`config.mk`:
```
export PLATFORM = ihp-sg13g2
export DESIGN_NAME = pulse_shaper_interp
export DESIGN_NICKNAME = d
export VERILOG_FILES = /design/src/rtl/pulse_shaper_pkg.sv /design/src/rtl/pulse_shaper_tapsum.sv /design/src/rtl/pulse_shaper_interp.sv
export SDC_FILE = /design/constraint.sdc
export NUM_CORES = 1
export LEC_CHECK = 0
export BUFFER_PORTS_ARGS = -buffer_cell sg13g2_buf_2
export CAP_MARGIN = 25
export CORE_ASPECT_RATIO = 1.1
export CORE_MARGIN = 25
export CORE_UTILIZATION = 35
export CTS_CLUSTER_DIAMETER = 150
export DETAILED_ROUTE_END_ITERATION = 8
export GPL_ROUTABILITY_DRIVEN = 0
export HOLD_SLACK_MARGIN = 0.05
export SLEW_MARGIN = 20
export SYNTH_ARGS = -nofsm -noshare
export SYNTH_HDL_FRONTEND = slang
export SYNTH_HIERARCHICAL = 1
export SYNTH_SLANG_ARGS = --single-unit
```
`constraint.sdc`:
```
create_clock -name CLK -period 12.45 [get_ports CLK]
set_input_delay 1.245 -clock CLK [delete_from_list [all_inputs] [get_ports CLK]]
set_output_delay 1.245 -clock CLK [all_outputs]
set_load 0.05 [all_outputs]
```
`src/rtl/pulse_shaper_pkg.sv`:
```
// Shared definitions for the polyphase pulse shaper: symbol encoding, FSM
// encoding, the default RRC coefficient table and accumulator sizing.
package pulse_shaper_pkg;

  localparam logic [1:0] SYM_ZERO = 2'b00;
  localparam logic [1:0] SYM_POS  = 2'b01;
  localparam logic [1:0] SYM_NEG  = 2'b11;

  localparam logic [1:0] ST_IDLE   = 2'b00;
  localparam logic [1:0] ST_CALC_I = 2'b01;
  localparam logic [1:0] ST_CALC_Q = 2'b10;

  typedef enum logic [1:0] {
    IDLE   = ST_IDLE,
    CALC_I = ST_CALC_I,
    CALC_Q = ST_CALC_Q
  } state_e;

  localparam int unsigned DEF_OSR    = 4;
  localparam int unsigned DEF_NTAPS  = 17;
  localparam int unsigned DEF_COEF_W = 14;

  // Row-major by phase: index = phase*NTAPS + tap.
  localparam logic signed [DEF_COEF_W-1:0] DEFAULT_COEFS [DEF_OSR*DEF_NTAPS] = '{
    -14'sd23,   14'sd15,    14'sd8,    -14'sd51,   14'sd107,  -14'sd169,
     14'sd225, -14'sd264,   14'sd4716, -14'sd264,  14'sd225,  -14'sd169,
     14'sd107, -14'sd51,    14'sd8,     14'sd15,  -14'sd23,
     14'sd6,   -14'sd20,    14'sd24,   -14'sd10,  -14'sd60,    14'sd190,
    -14'sd520,  14'sd1720,  14'sd4010, -14'sd790,  14'sd390,  -14'sd210,
     14'sd96,  -14'sd30,   -14'sd12,    14'sd22,  -14'sd18,
     14'sd24,  -14'sd22,   -14'sd2,     14'sd64,  -14'sd190,   14'sd450,
    -14'sd1010, 14'sd2850,  14'sd2850, -14'sd1010, 14'sd450,  -14'sd190,
     14'sd64,  -14'sd2,    -14'sd22,    14'sd24,   14'sd0,
    -14'sd18,   14'sd22,   -14'sd12,   -14'sd30,   14'sd96,   -14'sd210,
     14'sd390, -14'sd790,   14'sd4010,  14'sd1720, -14'sd520,   14'sd190,
    -14'sd60,  -14'sd10,    14'sd24,   -14'sd20,   14'sd6
  };

  function automatic int unsigned acc_width(input int unsigned coef_w,
                                            input int unsigned ntaps);
    return coef_w + $clog2(ntaps);
  endfunction

endpackage

```
`src/rtl/pulse_shaper_tapsum.sv`:
```
// Combinational tap-sum for one polyphase branch over a ternary symbol history.
module pulse_shaper_tapsum
  import pulse_shaper_pkg::*;
#(
  parameter int unsigned NTAPS  = 17,
  parameter int unsigned OSR    = 4,
  parameter int unsigned COEF_W = 14,
  parameter logic signed [COEF_W-1:0] COEFS [OSR*NTAPS] = DEFAULT_COEFS,
  localparam int unsigned PH_W  = $clog2(OSR),
  localparam int unsigned ACC_W = acc_width(COEF_W, NTAPS)
) (
  input  logic [2*NTAPS-1:0]       hist,
  input  logic [PH_W-1:0]          phase,
  output logic signed [ACC_W-1:0]  acc
);

  logic signed [COEF_W-1:0] row [NTAPS];

  // Constant-index row select keeps the coefficient table a plain mux.
  always_comb begin
    for (int unsigned t = 0; t < NTAPS; t++) row[t] = '0;
    for (int unsigned p = 0; p < OSR; p++) begin
      if (phase == PH_W'(p)) begin
        for (int unsigned t = 0; t < NTAPS; t++) row[t] = COEFS[p*NTAPS + t];
      end
    end
  end

  always_comb begin
    acc = '0;
    for (int unsigned t = 0; t < NTAPS; t++) begin
      case (hist[2*t +: 2])
        SYM_POS: acc = acc + ACC_W'(row[t]);
        SYM_NEG: acc = acc - ACC_W'(row[t]);
        default: acc = acc;
      endcase
    end
  end

endmodule

```
`src/rtl/pulse_shaper_interp.sv`:
```
// Polyphase interpolating pulse shaper: ternary I/Q symbols in, rounded and
// saturated OUT_W-bit I/Q samples out, one pair per ENABLE tick.
module pulse_shaper_interp
  import pulse_shaper_pkg::*;
#(
  parameter int unsigned NTAPS  = 17,
  parameter int unsigned OSR    = 4,
  parameter int unsigned COEF_W = 14,
  parameter int unsigned OUT_W  = 13,
  parameter int unsigned SHIFT  = 1,
  parameter logic signed [COEF_W-1:0] COEFS [OSR*NTAPS] = DEFAULT_COEFS
) (
  input  logic                       CLK,
  input  logic                       RESET,
  input  logic                       ENABLE,
  input  logic                       SYM_VALID,
  input  logic [1:0]                 SYM_I,
  input  logic [1:0]                 SYM_Q,
  output logic                       SYM_READY,
  output logic signed [OUT_W-1:0]    OUTPUT_I,
  output logic signed [OUT_W-1:0]    OUTPUT_Q,
  output logic                       OUT_VALID,
  output logic [$clog2(OSR)-1:0]     OUT_PHASE,
  output logic                       UNDERFLOW,
  output logic                       OVERRUN
);

  localparam int unsigned PH_W  = $clog2(OSR);
  localparam int unsigned ACC_W = acc_width(COEF_W, NTAPS);
  localparam int unsigned RW    = ACC_W + 1;

  localparam logic signed [RW-1:0] Y_MAX = RW'(2**(OUT_W-1) - 1);
  localparam logic signed [RW-1:0] Y_MIN = ~Y_MAX;

  if (OSR < 2 || (OSR & (OSR - 1)) != 0) begin : g_bad_osr
    $error("pulse_shaper_interp: OSR must be a power of two >= 2");
  end
  if (NTAPS < 2 || OUT_W >= RW || SHIFT >= ACC_W) begin : g_bad_width
    $error("pulse_shaper_interp: inconsistent NTAPS/OUT_W/SHIFT");
  end

  state_e                   state;
  logic [PH_W-1:0]          phase;
  logic [PH_W-1:0]          pphase;
  logic [2*NTAPS-1:0]       hist_i;
  logic [2*NTAPS-1:0]       hist_q;
  logic [2*NTAPS-1:0]       hist_sel;
  logic signed [ACC_W-1:0]  acc;
  logic signed [RW-1:0]     acc_x;
  logic signed [RW-1:0]     rnd;
  logic signed [OUT_W-1:0]  y;
  logic signed [OUT_W-1:0]  y_i_r;
  logic [1:0]               new_i;
  logic [1:0]               new_q;

  assign SYM_READY = (state == IDLE) && ENABLE && (phase == '0);
  assign new_i     = SYM_VALID ? SYM_I : SYM_ZERO;
  assign new_q     = SYM_VALID ? SYM_Q : SYM_ZERO;

  // One tap-sum unit, time-shared: I history in CALC_I, Q history in CALC_Q.
  assign hist_sel = (state == CALC_Q) ? hist_q : hist_i;

  pulse_shaper_tapsum #(
    .NTAPS  (NTAPS),
    .OSR    (OSR),
    .COEF_W (COEF_W),
    .COEFS  (COEFS)
  ) u_tapsum (
    .hist  (hist_sel),
    .phase (pphase),
    .acc   (acc)
  );

  // One guard bit so the rounding offset cannot wrap the accumulator.
  assign acc_x = RW'(acc);

  if (SHIFT > 0) begin : g_round
    localparam logic signed [RW-1:0] HALF = RW'(1) << (SHIFT - 1);
    assign rnd = (acc_x + HALF) >>> SHIFT;
  end else begin : g_noround
    assign rnd = acc_x;
  end

  always_comb begin
    if (rnd > Y_MAX)      y = Y_MAX[OUT_W-1:0];
    else if (rnd < Y_MIN) y = Y_MIN[OUT_W-1:0];
    else                  y = rnd[OUT_W-1:0];
  end

  always_ff @(posedge CLK) begin
    if (RESET) begin
      state     <= IDLE;
      phase     <= '0;
      pphase    <= '0;
      hist_i    <= '0;
      hist_q    <= '0;
      y_i_r     <= '0;
      OUTPUT_I  <= '0;
      OUTPUT_Q  <= '0;
      OUT_PHASE <= '0;
      OUT_VALID <= 1'b0;
      UNDERFLOW <= 1'b0;
      OVERRUN   <= 1'b0;
    end else begin
      OUT_VALID <= 1'b0;
      case (state)
        IDLE: begin
          if (ENABLE) begin
            state  <= CALC_I;
            pphase <= phase;
            phase  <= phase + PH_W'(1);
            if (SYM_READY) begin
              hist_i <= {hist_i[2*NTAPS-3:0], new_i};
              hist_q <= {hist_q[2*NTAPS-3:0], new_q};
              if (!SYM_VALID) UNDERFLOW <= 1'b1;
            end
          end
        end
        CALC_I: begin
          y_i_r <= y;
          state <= CALC_Q;
          if (ENABLE) OVERRUN <= 1'b1;
        end
        CALC_Q: begin
          OUTPUT_I  <= y_i_r;
          OUTPUT_Q  <= y;
          OUT_PHASE <= pphase;
          OUT_VALID <= 1'b1;
          state     <= IDLE;
          if (ENABLE) OVERRUN <= 1'b1;
        end
        default: state <= IDLE;
      endcase
    end
  end

endmodule

```
* After elaboration in Yosys (flattened, before gate mapping)
Cells that the tools add are included.
** Word-level totals
- Input port bits :: 8
- Logic and storage cells :: 129
- Bits in registers :: 118
- Output and inout bits :: 32
** Operators by class
- Reduce and logical (&&, ||, !) cells :: 10
- Eq/ne operators :: 40
- Bitwise operators :: 1
- $lt $le $gt $ge :: 2
- $add $sub $neg :: 35
- Mux-type cells :: 29
** Operators with widths (number)
- $mux W238 :: 4
- $pmux W19 S2 :: 17
- $add A19 B14 Y19 :: 16
- $sub A19 B14 Y19 :: 16
- $eq A2 B2 Y1 const B :: 20
- $eq A2 B1 Y1 const B :: 19
- $mux W34 :: 1
- $mux W13 :: 2
- $add A19 B2 Y20 const B :: 1
- $gt A19 B13 Y1 const B :: 1
- $lt A19 B13 Y1 const B :: 1
- $sub A1 B14 Y15 const A :: 1
- $logic_not A2 Y1 :: 3
- $mux W2 :: 3
- $pmux W2 S2 :: 1
- $reduce_and A2 Y1 :: 2
- $reduce_and A4 Y1 :: 1
- $reduce_and A3 Y1 :: 1
- $add A2 B1 Y2 const B :: 1
- $logic_and A1 B1 Y1 :: 2
- $ne A2 B2 Y1 const B :: 1
- $reduce_or A2 Y1 :: 1
- $mux W1 :: 1
- $not A1 Y1 :: 1

* Depth between registers and ports, before layout
Gate-level depths: netlist of the first run.
- Word-level depth :: 43
- Gate-level depth with buffers :: 73
- Depth with buffers taken out :: 48

* Modules after synthesis
The synthesis of the first run kept the hierarchy.
** Modules (own cells, without submodules)
- pulse_shaper_tapsum :: seq. area each 0.0 µm², cells an instance 2578, area each 26784.8 µm², instances 1
- pulse_shaper_interp :: seq. area each 5780.7 µm², cells an instance 595, area each 10224.1 µm², instances 1

* Least setup slack after synthesis of the first run
No wires, ideal clock.
- Path type :: reg2reg
- From :: register state[1]
- To :: register OUTPUT_Q[2]
- Data required time :: 12.311 ns
- Stages on the path, launching flop included :: 68
- Clock period less this slack :: 8.615 ns
- Arrival :: 8.477 ns
- Setup slack :: 3.835 ns
- Setup time :: 0.139 ns
- Buffers on the path :: 19
- Cell sequence :: dfrbpq_1 -> nor2b_1 -> buf_1 -> mux2_1 -> buf_16 -> and2_1 -> buf_8 -> nand3_1 -> nand4_1 -> or4_1 -> buf_4 -> a21o_1 -> buf_8 -> a221oi_1 -> xnor2_1 -> buf_8 -> a21o_1 -> a21o_1 -> [32 not listed] -> mux2_1 -> xnor2_1 -> buf_2 -> and3_2 -> buf_8 -> nor2_2 -> or3_1 -> a21oi_2 -> xor2_1 -> nand3_1 -> a22oi_1 -> buf_1 -> nand4_1 -> nor2_1 -> a21oi_2 -> nor3_2 -> buf_8 -> a221oi_1
** Between the ends
- Elaborated cells between the ends (all ways) :: 90
- Classes of those cells :: 33 x add/sub; 2 x order compare; 35 x eq/ne; 20 x mux
** RTL lines
- start, declared :: RTL line pulse_shaper_interp.sv:42 : state_e state;
- start signal, assigned :: RTL line pulse_shaper_interp.sv:92 : state <= IDLE;
- start signal, assigned :: RTL line pulse_shaper_interp.sv:109 : state <= CALC_I;
- start signal, assigned :: RTL line pulse_shaper_interp.sv:121 : state <= CALC_Q;
- $eq A2 B2 Y1 * :: RTL line pulse_shaper_interp.sv:61 : assign hist_sel = (state == CALC_Q) ? hist_q : hist_i;
- $mux W34 * :: RTL line pulse_shaper_interp.sv:61
- via hist_sel[2] :: RTL line pulse_shaper_interp.sv:47 : logic [2*NTAPS-1:0] hist_sel;
- $eq A2 B2 Y1 or $eq A2 B1 Y1 (tied branches) :: RTL line pulse_shaper_tapsum.sv:32 : case (hist[2*t +: 2])
- $pmux W19 S2 * :: RTL line pulse_shaper_tapsum.sv:32
- $sub A19 B14 Y19 or $add A19 B14 Y19 (tied branches) :: RTL line pulse_shaper_tapsum.sv:34, pulse_shaper_tapsum.sv:33
- $pmux W19 S2 * :: RTL line pulse_shaper_tapsum.sv:32
- $sub A19 B14 Y19 or $add A19 B14 Y19 (tied branches) :: RTL line pulse_shaper_tapsum.sv:34, pulse_shaper_tapsum.sv:33
- [24 not listed]
- $pmux W19 S2 * :: RTL line pulse_shaper_tapsum.sv:32
- $sub A19 B14 Y19 or $add A19 B14 Y19 (tied branches) :: RTL line pulse_shaper_tapsum.sv:34, pulse_shaper_tapsum.sv:33
- $pmux W19 S2 * :: RTL line pulse_shaper_tapsum.sv:32
- via acc[14] :: RTL line pulse_shaper_interp.sv:48 : logic signed [ACC_W-1:0] acc;
- $add A19 B2 Y20 * :: RTL line pulse_shaper_interp.sv:79 : assign rnd = (acc_x + HALF) >>> SHIFT;
- $lt A19 B13 Y1 :: RTL line pulse_shaper_interp.sv:86 : else if (rnd < Y_MIN) y = Y_MIN[OUT_W-1:0];
- $mux W13 :: RTL line pulse_shaper_interp.sv:86
- $mux W13 * :: RTL line pulse_shaper_interp.sv:85 : if (rnd > Y_MAX) y = Y_MAX[OUT_W-1:0];
- end signal, assigned :: RTL line pulse_shaper_interp.sv:126 : OUTPUT_Q <= y;
- end, declared :: RTL line pulse_shaper_interp.sv:21 : output logic signed [OUT_W-1:0] OUTPUT_Q,
The timed path passes the listed nets; every way through them passes the cells marked *.
A chain may end at the register's enable or synchronous reset.

* Worst setup path after layout of the first run
- From :: register state[1]
- To :: register y_i_r[3]
** Between the ends
- Longest elaborated chain between the ends :: 40
- Elaborated cells between the ends (all ways) :: 91
- Classes of those cells :: 33 x add/sub; 2 x order compare; 36 x eq/ne; 20 x mux
** RTL lines
- $eq A2 B2 Y1 * :: RTL line pulse_shaper_interp.sv:61
- $mux W34 * :: RTL line pulse_shaper_interp.sv:61
- via hist_sel[0] :: RTL line pulse_shaper_interp.sv:47
- $eq A2 B2 Y1 or $eq A2 B1 Y1 (tied branches) :: RTL line pulse_shaper_tapsum.sv:32
- $pmux W19 S2 * :: RTL line pulse_shaper_tapsum.sv:32
- $sub A19 B14 Y19 or $add A19 B14 Y19 (tied branches) :: RTL line pulse_shaper_tapsum.sv:34, pulse_shaper_tapsum.sv:33
- $pmux W19 S2 * :: RTL line pulse_shaper_tapsum.sv:32
- $sub A19 B14 Y19 or $add A19 B14 Y19 (tied branches) :: RTL line pulse_shaper_tapsum.sv:34, pulse_shaper_tapsum.sv:33
- [26 not listed]
- $pmux W19 S2 * :: RTL line pulse_shaper_tapsum.sv:32
- $sub A19 B14 Y19 or $add A19 B14 Y19 (tied branches) :: RTL line pulse_shaper_tapsum.sv:34, pulse_shaper_tapsum.sv:33
- $pmux W19 S2 * :: RTL line pulse_shaper_tapsum.sv:32
- via acc[14] :: RTL line pulse_shaper_interp.sv:48
- $add A19 B2 Y20 * :: RTL line pulse_shaper_interp.sv:79
- $lt A19 B13 Y1 :: RTL line pulse_shaper_interp.sv:86
- $mux W13 :: RTL line pulse_shaper_interp.sv:86
- $mux W13 * :: RTL line pulse_shaper_interp.sv:85
- end signal, assigned :: RTL line pulse_shaper_interp.sv:120 : y_i_r <= y;
- end, declared :: RTL line pulse_shaper_interp.sv:52 : logic signed [OUT_W-1:0] y_i_r;
Marks and branches as above.

==> impl_metrics.ini, run 1 <==
[timing]
period_share = 0.903
fin_ws_ps = 1210
tns_ps = 0
slew_headroom = 0.774
drv_slew = 0
post-route-min-period_ps = 11240
finalHoldViolations = 0
drv_fanout = 1
setup_viol = 0
skew_ps = 11.3
fmax_mhz = 89.0
max_slew.worst_pin.slew_ps = 566
grt_setup_unrepaired = false

[die]
die_y_um = 391
coreArea_sq_mm = 0.104
ios = 40
dieArea_sq_mm = 0.141
initial_utilization = 0.355
fp.dieW_um = 360
rows = 89
tap_cells = 0

[routing]
num_vias = 21800
wl_metal2_mm = 40.9
drt_first_pass_iters = 5
drtIter0Drc = 1247
routed_wl_mm = 80.4
ant_nets = 0
wl_metal4_mm = 3.80
drcViolationCount = 0
routed_via_density = 6.75
wl_metal3_mm = 35.7
post_drt_wl_per_cell_um = 24.9

[synth]
ys.flop_type = dfrbpq_1
ys_warn_count = 4
synth_xor_area_frac = 0.113
avgSynthCellArea_sq_um = 11.7
synth_area_sq_mm = 0.0370
yosysMostFrequentCell = nand2_1
yosys-top-cells-area = dfrbpq_1 (16%), nand2_1 (8.7%), xnor2_1 (8.5%)
yosysTopAreaCell = dfrbpq_1
synth_comb_area_leader = simple AND/OR/NAND/NOR gates
syn_inst = 3173
ys_ff_latch = 118
synth_cell_types = 44
synth_top_area_share = 0.156
ys_seq_area_frac = 0.156
synthTopCellsByCount = nand2_1 (445), a21oi_1 (258), o21ai_1 (238)
synth-simple-area-share = 0.334
synthMuxAreaShare = 0.0535
synth-compound-area-share = 0.220

[placement]
numPortBuffers = 39
dp_hpwl_mm = 64.1
place_ws_ps = 1440

[clocking]
clock-sinks = 118
cts_resized = 0
ctsHoldBuffers = 0
insertion_delay_ps = 280
postCtsSetupBuffers = 0
htreeDepth = 5
cts_buffer_depth = 3
cts-root-buf = buf_16
cts_inserted_buffers = 49
cts_tree = built
clk_pin_slew_ps = 20

[power_and_ir_drop]
powerDensity_mw_per_mm2 = 40.0
leakage_nw = 4240
irDropWorstVdd_mv = 2.54

[setup_path]
crit_path_start_kind = flop
required_ps = 12580
endpoint = y_i_r[3]
crit_path_max_incr_delay_ps = 430
crit_start = state[1]
regToRegSetupSlack_ps = 1210
worstSetupEndpointType = flop
reg2regPathDepth = 52
worst_path_max_delay_cell = xnor2_1
cp_max_fo = 8
r2r-end = y_i_r[3]
r2r-start = state[1]
critical_path_arrival_ps = 11370
cp_common_cell = xnor2_1
worstSetupPathType = reg2reg

[layout]
num_antenna_cells = 0
layout.nets = 3226
area_growth_pct = 3.22
layout-drive-gt1-share = 0.0508

[grt]
grt_pass1_wl_mm = 129
gr-total-overflow = 0
grt_max_degree = 17
grtUsageTotal = 0.0718
first_global_vias = 20700
antenna_found_initial = 0

[outcome]
outcome = finished, violations left
violations = max-fanout violations

[job]
drv_cap = 0

[hold_path]
hold_path_class = reg2reg
## worst max-delay path: cells and delay by family (launching register included)
family,cells,cell delay [ps]
compound gates,13,2710
xor+xnor,11,3180
buf+inv,5,1100
flops,1,200
mux,5,1070
simple gates,18,2860
## kinds of logic (layout without fill, tap and decap cells)
family	after synthesis	in the layout
XOR/XNOR	288	288
buffers and inverters	495	431
AND/OR/NAND/NOR	1384	1384
flip-flops	118	118
multiplexers	109	109
other	1	118
AO/OA/AOI/OAI	778	778
## power breakdown
group          switching (mW)  internal, mW
logic                   0.157        0.0820
clock network           0.184         0.571
registers             0.00369         0.527
## cell usage in the layout, fill, tap and decap left out, drive strengths merged
| cell type | Yosys | routed |
|---|---|---|
| nand2 | 452 | 452 |
| buf | 398 | 324 |
| a21oi | 272 | 272 |
| nor2 | 242 | 242 |
| o21ai | 238 | 238 |
| xnor2 | 216 | 216 |
| nand3 | 145 | 145 |
| dfrbpq | 118 | 118 |
| tiehi | 1 | 118 |
| mux2 | 109 | 109 |
| inv | 97 | 107 |
| a221oi | 105 | 105 |
| nor3 | 100 | 100 |
| a21o | 83 | 83 |
| a22oi | 80 | 80 |
| xor2 | 72 | 72 |
| nand2b | 62 | 62 |
| and2 | 62 | 62 |
| nor4 | 60 | 60 |
| nand4 | 58 | 58 |
| or2 | 40 | 40 |
| or3 | 40 | 40 |
| nor2b | 32 | 32 |
| and3 | 29 | 29 |
| and4 | 25 | 25 |
| nand3b | 22 | 22 |
| or4 | 15 | 15 |
## worst min path at each step
| stage | slack (ps) | cells after the start | end | startpoint |
|---|---|---|---|---|
| finish | 290 | 2 | OUTPUT_I[6] | y_i_r[6] |
| global route | 310 | 2 | y_i_r[8] | y_i_r[8] |
| CTS | 290 | 2 | OUTPUT_I[6] | y_i_r[6] |
| detailed placement | 280 | 2 | OUTPUT_I[6] | y_i_r[6] |
| global placement | 280 | 2 | OUTPUT_I[2] | y_i_r[2] |
| floorplan | 270 | 2 | OUTPUT_I[0] | y_i_r[0] |
## layout make-up
cell class / count / area (sq um)
Clock buffer: 49 / 2220
Clock inverter: 10 / 54.4
Fill cell: 7022 / 66000
Inverter: 97 / 541
Multi-Input combinational cell: 2559 / 26700
Sequential cell: 118 / 5780
Tie cell: 118 / 856
Timing Repair Buffer: 275 / 2070
## routing by layer
layer / global-route usage / part of all wire
Metal2: 0.177 / 0.51
Metal3: 0.115 / 0.44
Metal4: 0.00119 / 0.047
Metal5: 0 / 0.00035
## through the flow
stage          utilization  total power, mW  cells  area, sq um  hold WS, ps
2_1_floorplan            -            0.738   3290        37900          273
3_3_place_gp         0.345            0.768   3167        35900          282
3_5_place_dp         0.345            0.769   3167        35900          285
4_1_cts              0.367             1.53   3226        38200          289
5_1_grt              0.367             1.57   3226        38200          313
6_report             0.367             1.53   3226        38200          286
## state kept, by name (all words and copies together) (netlist names)
signal and cells:
UNDERFLOW 1, OUT_VALID 1, OUTPUT_I 13, OUT_PHASE 2, OVERRUN 1, pphase 2, OUTPUT_Q 13, state 2
hist_q 34, hist_i 34, phase 2, y_i_r 13
Power figures use the tool's default switching activity.
==> run 2: changes to the inputs <==
Clock period 12.45 ns to 12.43 ns, I/O delays scaled along.
==> run 2 against run 1 <==
Effect of this change: the flow still finishes with violations (max-fanout violations); die area unchanged; sequential power about the same; clock power about the same; non-clock buffer count unchanged; clock-buffer cell count unchanged; setup slack got worse by 21 ps; via count down 0.18%; core utilization did not move; critical path depth stayed put; register-to-register slack got worse by 20 ps; cell count stayed put; worst hold slack improved by 1.9 ps; critical endpoint is now OUTPUT_Q[9]; largest cell class unchanged.
==> impl_metrics.ini, run 2 (synthesis gave the netlist of run 1 again) <==
[die]
fp.dieW_um = 360
rows = 89
die_y_um = 391
dieArea_sq_mm = 0.141
tap_cells = 0
ios = 40
coreArea_sq_mm = 0.104
initial_utilization = 0.355

[routing]
post_drt_wl_per_cell_um = 24.9
ant_nets = 0
routed_wl_mm = 80.3
drt_first_pass_iters = 5
wl_metal4_mm = 3.62
drcViolationCount = 0
routed_via_density = 6.73
num_vias = 21700
drtIter0Drc = 1374
wl_metal3_mm = 35.5
wl_metal2_mm = 41.0

[timing]
grt_setup_unrepaired = false
max_slew.worst_pin.slew_ps = 579
finalHoldViolations = 0
setup_viol = 0
skew_ps = 5.95
period_share = 0.904
drv_fanout = 1
slew_headroom = 0.769
post-route-min-period_ps = 11240
tns_ps = 0
fin_ws_ps = 1190
fmax_mhz = 89.0
drv_slew = 0

[setup_path]
critical_path_arrival_ps = 11380
reg2regPathDepth = 52
crit_path_max_incr_delay_ps = 440
worstSetupEndpointType = flop
required_ps = 12570
r2r-start = state[1]
worst_path_max_delay_cell = xnor2_1
crit_start = state[1]
cp_common_cell = xnor2_1
regToRegSetupSlack_ps = 1190
cp_max_fo = 8
worstSetupPathType = reg2reg
r2r-end = OUTPUT_Q[9]
crit_path_start_kind = flop

[job]
drv_cap = 0

[layout]
top_regs = hist_i x34, hist_q x34
area_growth_pct = 3.22
num_antenna_cells = 0
multi_input_area_sq_mm = 0.0267
layout.nets = 3226
final_common_cell = nand2_1
fillers = 6960
regArea_sq_mm = 0.00578
layout-drive-gt1-share = 0.0508
final_cell_mix = nand2_1 (445), a21oi_1 (258), o21ai_1 (238), buf_1 (236), nor2_1 (231)

[grt]
grt_max_degree = 17
grtUsageTotal = 0.0716
antenna_found_initial = 0
gr-total-overflow = 0
grt_pass1_wl_mm = 129
first_global_vias = 20900

[hold_path]
hold_path_depth = 2
hold_path_class = reg2reg
whs_endpoint = UNDERFLOW
worstHoldStart = UNDERFLOW

[power_and_ir_drop]
p_int_mw = 1.18
p_total_mw = 1.53
leakage_nw = 4260
power.net_switching_mw = 0.346
p_sw_frac = 0.226
powerDensity_mw_per_mm2 = 40.1
clkPwrFrac = 0.496
pwr-share-seq = 0.347
irDropWorstVdd_mv = 2.62
power_frac_comb = 0.157

[clocking]
htreeDepth = 5
cts_buffer_depth = 3
postCtsSetupBuffers = 0
clk_pin_slew_ps = 20
insertion_delay_ps = 290
cts_inserted_buffers = 49
clock-sinks = 118
cts_resized = 0
cts_tree = built
cts-root-buf = buf_16
ctsHoldBuffers = 0

[outcome]
outcome = finished, violations left
violations = max-fanout violations

[placement]
place_ws_ps = 1400
dp_hpwl_mm = 64.1
numPortBuffers = 39
-- run 2: cell counts in the layout (fill, tap and decap cells not counted) --
Identical to the previous run, type by type.
-- run 2: power by group through the flow --
| stage | clock network, mW | registers [mW] | logic (mW) |
|---|---|---|---|
| 2_1_floorplan | 0 | 0.538 | 0.201 |
| 3_3_place_gp | 0 | 0.535 | 0.234 |
| 3_5_place_dp | 0 | 0.535 | 0.236 |
| 4_1_cts | 0.761 | 0.532 | 0.238 |
| 5_1_grt | 0.779 | 0.532 | 0.266 |
| 6_report | 0.760 | 0.532 | 0.240 |
-- run 2: worst max path at each step --
stage                              to  slack [ps]  cells after the start
after floorplan           OUTPUT_Q[2]        3810                     67
after global placement    OUTPUT_Q[1]        1540                     52
after detailed placement  OUTPUT_Q[0]        1400                     52
after CTS                 OUTPUT_Q[9]        1310                     52
after global routing      OUTPUT_Q[9]         110                     52
final                     OUTPUT_Q[9]        1190                     52
-- run 2: metal layers --
layer	GRT usage	part of all wire	vias to the layer above
Metal1	-	-	11000
Metal2	0.177	0.51	10100
Metal3	0.115	0.44	629
Metal4	0.000741	0.045	9
Metal5	0	0.00087	-
-- run 2: layout make-up --
cell class | count | area share
clock inverter | 10 | 0.00142
inverter | 97 | 0.0142
timing repair buffer | 275 | 0.0541
tie | 118 | 0.0224
clock buffer | 49 | 0.0582
multi-input combinational | 2559 | 0.698
sequential | 118 | 0.151
-- run 2: through the flow --
step | instances | instance area (sq um) | hold slack [ps] | util
final | 3226 | 38200 | 288 | 0.367
after global routing | 3226 | 38200 | 304 | 0.367
after CTS | 3226 | 38200 | 288 | 0.367
after detailed placement | 3167 | 35900 | 283 | 0.345
after global placement | 3167 | 35900 | 284 | 0.345
after floorplan | 3290 | 37900 | 273 | -
-- run 2: worst max-delay path: cells and delay by family, from the launching register on --
family                    cells  cell delay [ps]
xor gates and xnor gates     11             3200
AOI/OAI and AO/OA            14             2880
and+or+nand+nor              17             2680
buffers and inverters         5             1060
muxes                         5             1050
DFF                           1              200
